`src/rtl/trace_capture_controller.sv`:
```
// Trace capture session controller: trigger/arm, kept-item buffering, drain and stats.
// Item buffer is a first-word fall-through FIFO; status outputs decode the state register.

// Generic FWFT FIFO with occupancy count.
// Latency: written word visible on rd_dat the cycle after the write.
// Backpressure: wr_rdy drops when full unless a read frees a slot in the same cycle.
module tcc_fifo #(
  parameter int WIDTH = 8,
  parameter int DEPTH = 16,
  parameter int AW    = $clog2(DEPTH)
) (
  input  logic             clk,
  input  logic             rst_n,
  input  logic             wr_vld,
  output logic             wr_rdy,
  input  logic [WIDTH-1:0] wr_dat,
  output logic             rd_vld,
  input  logic             rd_rdy,
  output logic [WIDTH-1:0] rd_dat,
  output logic [AW:0]      count
);
  localparam logic [AW:0] FULL_LVL = (AW+1)'(DEPTH);

  logic [WIDTH-1:0] mem_q [DEPTH];
  logic [AW-1:0]    wr_ptr_q, rd_ptr_q;
  logic [AW:0]      count_q;
  logic             wr_fire, rd_fire;

  assign rd_vld  = (count_q != '0);
  assign rd_fire = rd_vld && rd_rdy;
  assign wr_rdy  = (count_q != FULL_LVL) || rd_fire;
  assign wr_fire = wr_vld && wr_rdy;
  assign rd_dat  = mem_q[rd_ptr_q];
  assign count   = count_q;

  always_ff @(posedge clk) begin
    if (!rst_n) begin
      wr_ptr_q <= '0;
      rd_ptr_q <= '0;
      count_q  <= '0;
    end else begin
      if (wr_fire) wr_ptr_q <= wr_ptr_q + 1'b1;
      if (rd_fire) rd_ptr_q <= rd_ptr_q + 1'b1;
      case ({wr_fire, rd_fire})
        2'b10:   count_q <= count_q + 1'b1;
        2'b01:   count_q <= count_q - 1'b1;
        default: count_q <= count_q;
      endcase
    end
  end

  always_ff @(posedge clk) begin
    if (wr_fire) mem_q[wr_ptr_q] <= wr_dat;
  end
endmodule

// Trace capture controller: sequences IDLE/ARMED/COLLECTING/DRAINING/DONE around the filter.
// Latency: kept item appears on out_data the cycle after it is presented.
// Backpressure: out_ready stalls the FIFO; halt_cpu raised at threshold, overflow counted as dropped.
module trace_capture_controller #(
  parameter int XLEN           = 64,
  parameter int INSTR_WIDTH    = 32,
  parameter int FIFO_DEPTH     = 16,
  parameter int HALT_THRESHOLD = 12,
  parameter int COUNT_WIDTH    = 32
) (
  input  logic                        clk,
  input  logic                        rst_n,
  input  logic                        cfg_start,
  input  logic                        cfg_stop,
  input  logic                        cfg_trigger_en,
  input  logic [XLEN-1:0]             cfg_trigger_pc,
  input  logic [COUNT_WIDTH-1:0]      cfg_item_limit,
  input  logic                        pc_valid,
  input  logic [XLEN-1:0]             pc,
  input  logic [INSTR_WIDTH-1:0]      instr,
  input  logic                        drop_instr,
  output logic                        out_valid,
  input  logic                        out_ready,
  output logic [XLEN+INSTR_WIDTH-1:0] out_data,
  output logic                        out_last,
  output logic                        halt_cpu,
  output logic                        busy,
  output logic                        done,
  output logic                        overflow,
  output logic [COUNT_WIDTH-1:0]      kept_count,
  output logic [COUNT_WIDTH-1:0]      dropped_count
);
  localparam int          AW       = $clog2(FIFO_DEPTH);
  localparam logic [AW:0] HALT_LVL = (AW+1)'(HALT_THRESHOLD);
  localparam logic [AW:0] ONE_LVL  = (AW+1)'(1);

  typedef struct packed {
    logic [XLEN-1:0]        pc;
    logic [INSTR_WIDTH-1:0] instr;
  } item_t;

  typedef enum logic [2:0] {
    S_IDLE, S_ARMED, S_COLLECTING, S_DRAINING, S_DONE
  } state_t;

  state_t                 state_q, state_d;
  logic [COUNT_WIDTH-1:0] kept_q, kept_d, dropped_q, dropped_d;
  logic [COUNT_WIDTH-1:0] kept_inc, dropped_inc;
  logic                   overflow_q, overflow_d;
  logic                   halt_q, halt_d;

  item_t       wr_item;
  logic        wr_rdy, rd_vld;
  logic [AW:0] fifo_count;
  logic        trig_hit, item_in, keep, push, lost, limit_hit;
  logic        cap_now, cap_next;

  assign wr_item = '{pc: pc, instr: instr};

  tcc_fifo #(
    .WIDTH($bits(item_t)),
    .DEPTH(FIFO_DEPTH)
  ) u_fifo (
    .clk    (clk),
    .rst_n  (rst_n),
    .wr_vld (keep),
    .wr_rdy (wr_rdy),
    .wr_dat (wr_item),
    .rd_vld (rd_vld),
    .rd_rdy (out_ready),
    .rd_dat (out_data),
    .count  (fifo_count)
  );

  // The trigger item is captured in the same cycle it moves ARMED to COLLECTING; stop wins over it.
  assign trig_hit  = (state_q == S_ARMED) && !cfg_stop && pc_valid && (pc == cfg_trigger_pc);
  assign item_in   = (pc_valid && (state_q == S_COLLECTING)) || trig_hit;
  assign keep      = item_in && !drop_instr;
  assign push      = keep && wr_rdy;
  assign lost      = keep && !wr_rdy;

  assign kept_inc    = (&kept_q)    ? kept_q    : kept_q + 1'b1;
  assign dropped_inc = (&dropped_q) ? dropped_q : dropped_q + 1'b1;
  assign limit_hit   = push && (cfg_item_limit != '0) && (kept_inc == cfg_item_limit);

  always_comb begin
    state_d    = state_q;
    kept_d     = kept_q;
    dropped_d  = dropped_q;
    overflow_d = overflow_q;
    if (push) kept_d = kept_inc;
    if ((item_in && drop_instr) || lost) dropped_d = dropped_inc;
    if (lost) overflow_d = 1'b1;
    case (state_q)
      S_IDLE, S_DONE: begin
        if (cfg_start && !cfg_stop) begin
          state_d    = cfg_trigger_en ? S_ARMED : S_COLLECTING;
          kept_d     = '0;
          dropped_d  = '0;
          overflow_d = 1'b0;
        end
      end
      S_ARMED: begin
        if (cfg_stop)      state_d = S_IDLE;
        else if (trig_hit) state_d = limit_hit ? S_DRAINING : S_COLLECTING;
      end
      S_COLLECTING: begin
        if (cfg_stop || limit_hit) state_d = S_DRAINING;
      end
      S_DRAINING: begin
        if (!rd_vld) state_d = S_DONE;
      end
      default: state_d = S_IDLE;
    endcase
  end

  // halt drops in the same cycle the session leaves the capture states.
  assign cap_now  = (state_q == S_ARMED) || (state_q == S_COLLECTING);
  assign cap_next = (state_d == S_ARMED) || (state_d == S_COLLECTING);
  assign halt_d   = cap_now && cap_next && (fifo_count >= HALT_LVL);

  always_ff @(posedge clk) begin
    if (!rst_n) begin
      state_q    <= S_IDLE;
      kept_q     <= '0;
      dropped_q  <= '0;
      overflow_q <= 1'b0;
      halt_q     <= 1'b0;
    end else begin
      state_q    <= state_d;
      kept_q     <= kept_d;
      dropped_q  <= dropped_d;
      overflow_q <= overflow_d;
      halt_q     <= halt_d;
    end
  end

  assign out_valid     = rd_vld;
  assign out_last      = rd_vld && (state_q == S_DRAINING) && (fifo_count == ONE_LVL);
  assign halt_cpu      = halt_q;
  assign busy          = (state_q == S_ARMED) || (state_q == S_COLLECTING) || (state_q == S_DRAINING);
  assign done          = (state_q == S_DONE);
  assign overflow      = overflow_q;
  assign kept_count    = kept_q;
  assign dropped_count = dropped_q;
endmodule
```
`config.mk`:
```
export PLATFORM = ihp-sg13g2
export DESIGN_NAME = trace_capture_controller
export DESIGN_NICKNAME = d
export VERILOG_FILES = /design/src/rtl/trace_capture_controller.sv
export SDC_FILE = /design/constraint.sdc
export NUM_CORES = 1
export LEC_CHECK = 0
export ABC_AREA = 1
export CAP_MARGIN = 20
export CORE_ASPECT_RATIO = 0.5
export CORE_MARGIN = 18
export CORE_UTILIZATION = 45
export CTS_CLUSTER_SIZE = 6
export DETAILED_ROUTE_END_ITERATION = 10
export DONT_BUFFER_PORTS = 1
export MAX_ROUTING_LAYER = Metal4
export PLACE_DENSITY = 0.74
export SYNTH_ARGS = -nofsm -noshare
export SYNTH_HDL_FRONTEND = slang
export SYNTH_SLANG_ARGS = --single-unit
```
`constraint.sdc`:
```
create_clock -name clk -period 5.7 [get_ports clk]
set_clock_uncertainty 0.1 [all_clocks]
set_input_delay 0.57 -clock clk [delete_from_list [all_inputs] [get_ports clk]]
set_output_delay 0.57 -clock clk [all_outputs]
set_load 0.005 [all_outputs]
```
==> reports/metrics.csv, run 1 <==
stage,metric,value,unit
worst_hold_path,min_path_type,in -> reg,
synthesis,synthCells,9308,
floorplanning,chipHeight,434,µm
detailed_routing,ant_nets,0,
clocking,cts-root-buf,buf_16,
synthesis,yosys_warnings,1,
sta,fmax,207,MHz
grt,track_usage,16.3,%
floorplanning,taps,0,
clocking,cts.sinks,1622,
clocking,ctsHoldBuffers,0,
sta,worst_hold_slack,0.142,ns
floorplanning,rows,105,
worst_hold_path,worstHoldPathCells,2,
finish,layout-drive-gt1-share,4.87,%
detailed_routing,drc,0,
pwr,ir_worst_vdd,0.00536,V
detailed_routing,first_pass_iters,5,
sta,worstMarginPinSlew,0.738,ns
synthesis,synthTopCellsByCount,"o21ai_1, nand2_1, dfrbpq_1",
grt,overflow,0,
synthesis,synth.distinct_cells,36,
finish,nets,11900,
clocking,cts_resized,0,
sta,min_period,4.83,ns
synthesis,yosys.area.top_type_share,55.8,%
sta,drv_fanout,0,
pwr,p_per_area,188,mW/mm²
synthesis,synthMostInstantiatedCell,o21ai_1,
detailed_routing,vias_per_cell,6.01,
grt,antenna_found_initial,3,
placed_design,globalplace.congestion,0.667,
clocking,clk_pin_slew_worst_paths,0.02,ns
detailed_routing,routed_wl,346,mm
synthesis,yosys_register_bits,1622,
clocking,cts_setup_buffers,0,
critical_path,cp_data_arrival_time,5.02,ns
floorplanning,dieArea,0.361,mm²
job,cap_violations,0,
floorplanning,io_pins,366,
finish,stdcell_area,0.175,mm²
critical_path,reg2reg_depth,27,
clocking,insertion_delay,0.43,ns
floorplanning,chipWidth,832,µm
synthesis,syn-cell-area,0.142,mm²
placed_design,placed_cell_area,0.157,mm²
clocking,cts_max_level,6,
critical_path,worstSetupEndpointType,register,
sta,period_share,84.7,%
pwr,p_leak,9850,nW
detailed_routing,drt-initial-drc-count,4500,
sta,maxSlewHeadroom,70.6,%
grt,grt_first_pass_wirelength,512,mm
synthesis,yosysTopAreaCell,dfrbpq_1,
synthesis,yosysSeqAreaShare,55.8,%
synthesis,syn_area_per_cell,15.3,µm²
critical_path,crit_required,5.89,ns
clocking,cts_buffers,344,
sta,rsz0062_at_grt,no,
sta,setup_tns,0,ns
finish,areaGrowthSynthToFinish,22.9,%
synthesis,synth_area_leaders,"dfrbpq_1, o21ai_1, nand2_1, nand3_1, a21oi_1",
floorplanning,initial_core_util,45.1,%
synthesis,ys.flop_type,dfrbpq_1,
critical_path,crit_type,reg -> reg,
placed_design,hpwl,261,mm
detailed_routing,wl_per_cell,29.5,µm
clocking,cts_tree,done,
sta,hold_viol,0,
grt,grt_max_degree,9,
critical_path,start_kind,register,
outcome,status,completed,
floorplanning,fp.coreArea,0.316,mm²
clocking,cts_buffer_depth,4,
critical_path,crit_fanout,8,
sta,slew_violations,0,
grt,grt_pass1_vias,68800,
placed_design,port-buffer-count,0,
sta,setup-violations-final,0,
detailed_routing,vias,70400,
==> where the power goes <==
part | internal [mW] | switching (mW)
clock | 10.0 | 4.22
combinational | 0.822 | 1.98
sequential | 15.8 | 0.114
total | 26.6 | 6.32
==> flip-flops by register name, summed over array words and instances (netlist names), named ones only <==
signal,count
halt_cpu,1
dropped_count,32
u_fifo.mem_q,1536
state_q,3
u_fifo.rd_ptr_q,4
kept_count,32
overflow,1
u_fifo.count,5
u_fifo.wr_ptr_q,4
==> path summary, 6_finish.rpt <==
| kind | from | endpoint | slack, ns |
|---|---|---|---|
| setup / recovery | kept_count[0]$_SDFF_PN0_ | halt_cpu$_SDFF_PN0_ | 0.87 |
| hold / removal | pc[45] | u_fifo.mem_q[15][77]$_DFFE_PP_ | 0.14 |
| setup reg to reg | kept_count[0]$_SDFF_PN0_ | halt_cpu$_SDFF_PN0_ | 0.87 |
| hold reg to reg | u_fifo.mem_q[0][11]$_DFFE_PP_ | u_fifo.mem_q[0][11]$_DFFE_PP_ | 0.18 |
==> placed cells by master (no fill, tap or decap), drive strengths merged <==
master	instances
and4	2
nand3b	2
nand4	31
or4	1
a221oi	10
buf	1643
nor3	24
dfrbpq	1622
xnor2	54
nand3	697
o21ai	2060
nand2b	183
xor2	13
a21oi	693
nor2b	18
nor4	21
and2	61
a21o	1
or2	2
and3	3
nand2	2012
a22oi	76
nor2	204
antennanp	4
tiehi	1622
inv	664
==> metrics by stage <==
stage	util (%)	total power, mW	setup WS [ns]	cells
global placement	49.8	18.7	0.552	11300
detailed placement	49.8	18.8	0.502	11300
finish	55.5	32.9	0.874	11700
global route	55.5	33.7	0.416	11700
CTS	55.5	32.9	0.940	11700
floorplan	-	17.7	2.30	10900
==> cells by family after synthesis <==
logic type / Yosys count / share of synthesized area [%]
buf+inv: 1517 / 7.11
simple gates: 3261 / 18.2
compound gates: 2840 / 18.2
flops: 1622 / 55.8
xor+xnor: 67 / 0.683
other cells: 1 / 0.00509
==> routing by layer <==
metal   wire [µm]  share of wire (%)  GRT usage (%)
Metal5          0                  0              -
Metal3     156000                 45           19.6
Metal4      23700                6.9           1.13
Metal2     166000                 48           27.3
==> cell type report <==
cell class | count | area [µm²]
fill | 16800 | 141000
sequential | 1622 | 79500
multi-input combinational | 6168 | 52900
clock buffer | 393 | 17800
tie | 1622 | 11800
timing repair buffer | 1250 | 9470
inverter | 663 | 3680
antenna | 4 | 21.8
clock inverter | 1 | 10.9
==> worst max-delay path: stages (launching register included) <==
cell,delay (ns)
dfrbpq_1,0.31
nand2_2,0.12
nor3_2,0.16
nand4_1,0.30
nor3_2,0.18
nand4_1,0.27
nor3_2,0.19
nand4_1,0.26
nor3_2,0.20
nand4_1,0.31
nor3_2,0.18
nand4_1,0.28
nor3_2,0.24
nand4_1,0.38
buf_1,0.19
buf_1,0.19
nand2_2,0.08
xnor2_1,0.14
nand2_2,0.08
nor2_2,0.06
nand2_2,0.06
nor2_2,0.06
nand2_2,0.08
nand2b_2,0.04
nand2_2,0.07
nand2_2,0.06
nand2_2,0.05
a21oi_2,0.05
(Power assumes the default switching activity.)
==> run 2: changes to the inputs <==
Clock period 5.7 ns to 4.9 ns, I/O delays scaled along.
==> reports/metrics.csv, run 2 (synthesis results as in run 1) <==
stage,metric,value,unit
outcome,status,completed,
sta,min_period,4.57,ns
detailed_routing,ant_nets,0,
sta,slew_violations,0,
detailed_routing,first_pass_iters,5,
critical_path,critPathMaxStageDelay,0.30,ns
sta,maxSlewHeadroom,74.8,%
placed_design,port-buffer-count,0,
finish,layout-drive-gt1-share,5.44,%
pwr,finalPower,38.3,mW
floorplanning,rows,105,
clocking,cts_max_level,6,
pwr,clkPwrFrac,43.2,%
grt,overflow,0,
placed_design,place_inst,11400,
detailed_routing,drc,0,
pwr,p_leak,9760,nW
critical_path,crit_required,5.10,ns
sta,hold_viol,0,
grt,grt_max_degree,9,
floorplanning,chipWidth,832,µm
critical_path,cp_data_arrival_time,4.76,ns
placed_design,placed_cell_area,0.159,mm²
finish,final_common_cell,o21ai_1,
pwr,ir_worst_vdd,0.00901,V
sta,fmax,219,MHz
worst_hold_path,min_path_type,in -> reg,
grt,grt_pass1_vias,69300,
placed_design,dpl_worst_slack,0.273,ns
floorplanning,fp.coreArea,0.316,mm²
detailed_routing,drt-initial-drc-count,4961,
finish,largest_reg_flops,1536,
pwr,p_switching,7.31,mW
detailed_routing,vias,71200,
clocking,cts_buffers,344,
critical_path,cp_common_cell,nand2_2,
clocking,clk_pin_slew_worst_paths,0.02,ns
clocking,cts.sinks,1622,
sta,worstMarginPinSlew,0.633,ns
floorplanning,dieArea,0.361,mm²
critical_path,worst-path-buf-inv,3,
sta,worst_hold_slack,0.120,ns
sta,drv_fanout,0,
detailed_routing,routed_wl,344,mm
critical_path,critPathTopFamily,simple AND/OR/NAND/NOR gates,
floorplanning,initial_core_util,45.1,%
floorplanning,taps,0,
pwr,p_sw_share,19.1,%
finish,top_register,u_fifo.mem_q,
clocking,cts_resized,0,
clocking,insertion_delay,0.42,ns
critical_path,cpMaxStageDelayCell,dfrbpq_1,
pwr,intPower,31.0,mW
detailed_routing,wl_per_cell,29.0,µm
placed_design,globalplace.congestion,0.677,
sta,period_share,93.2,%
finish,final_cell_mix,"o21ai_1, nand2_1, dfrbpq_1, tiehi, buf_1",
grt,track_usage,16.2,%
pwr,seqPwrFrac,48.3,%
detailed_routing,vias_per_cell,6.00,
floorplanning,io_pins,366,
placed_design,hpwl,258,mm
finish,final_cells,11900,
sta,setup-violations-final,0,
clocking,cts_buffer_depth,4,
finish,areaGrowthSynthToFinish,24.3,%
finish,stdcell_area,0.177,mm²
finish,nets,12000,
pwr,p_per_area,216,mW/mm²
floorplanning,chipHeight,434,µm
critical_path,worstSetupEndpointType,register,
pwr,p_comb_share,8.5,%
critical_path,start_kind,register,
grt,antenna_found_initial,4,
clocking,cts_tree,done,
grt,grt_first_pass_wirelength,510,mm
job,cap_violations,0,
critical_path,crit_type,reg -> reg,
sta,setup_ws,0.335,ns
critical_path,crit_fanout,8,
clocking,cts-root-buf,buf_16,
-- run 2: changes by cell type in the layout (fill, tap and decap cells not counted), sizes merged --
cell         previous run  this run
dlygate4sd3             0        36
buf                  1643      1740
antennanp               4        14
-- run 2: stage by stage --
stage / utilization [%] / TNS [ns]
floorplan: - / 0
finish: 56.1 / 0
CTS: 56.1 / 0
global route: 56.1 / -0.0336
global placement: 50.2 / 0
detailed placement: 50.2 / 0
-- run 2: layout make-up --
class	count	area, µm²
multi-input combinational	6168	52900
fill	16700	139000
inverter	663	3680
tie	1622	11800
antenna	14	76.2
sequential	1622	79500
clock buffer	393	17800
timing repair buffer	1383	11400
clock inverter	1	10.9
-- run 2: path summary, 6_finish.rpt --
path,from,endpoint,slack [ns],cells after the start
min,pc[43],u_fifo.mem_q[11][75]$_DFFE_PP_,0.12,2
max reg2reg,kept_count[0]$_SDFF_PN0_,halt_cpu$_SDFF_PN0_,0.33,28
min reg2reg,u_fifo.mem_q[12][1]$_DFFE_PP_,u_fifo.mem_q[12][1]$_DFFE_PP_,0.18,2
max,kept_count[0]$_SDFF_PN0_,halt_cpu$_SDFF_PN0_,0.33,28
-- run 2: power groups by stage --
| stage | Sequential, mW | Clock, mW | Combinational, mW |
|---|---|---|---|
| after global routing | 18.5 | 17.1 | 3.67 |
| after CTS | 18.5 | 16.5 | 3.27 |
| after floorplan | 18.6 | 0 | 2.07 |
| final | 18.5 | 16.5 | 3.27 |
| after global placement | 18.6 | 0 | 3.17 |
| after detailed placement | 18.6 | 0 | 3.22 |
-- run 2: timing repair --
action,4_1_cts,5_1_grt
endpoints found under the hold margin,51,2
endpoints found under the setup margin,0,2
setup buffers,0,2
hold buffers,35,1
-- run 2: routing by layer --
| metal | track usage (%) | wire, µm |
|---|---|---|
| Metal3 | 19.1 | 152000 |
| Metal4 | 1.36 | 25700 |
| Metal5 | - | 0 |
| Metal2 | 27.4 | 166000 |
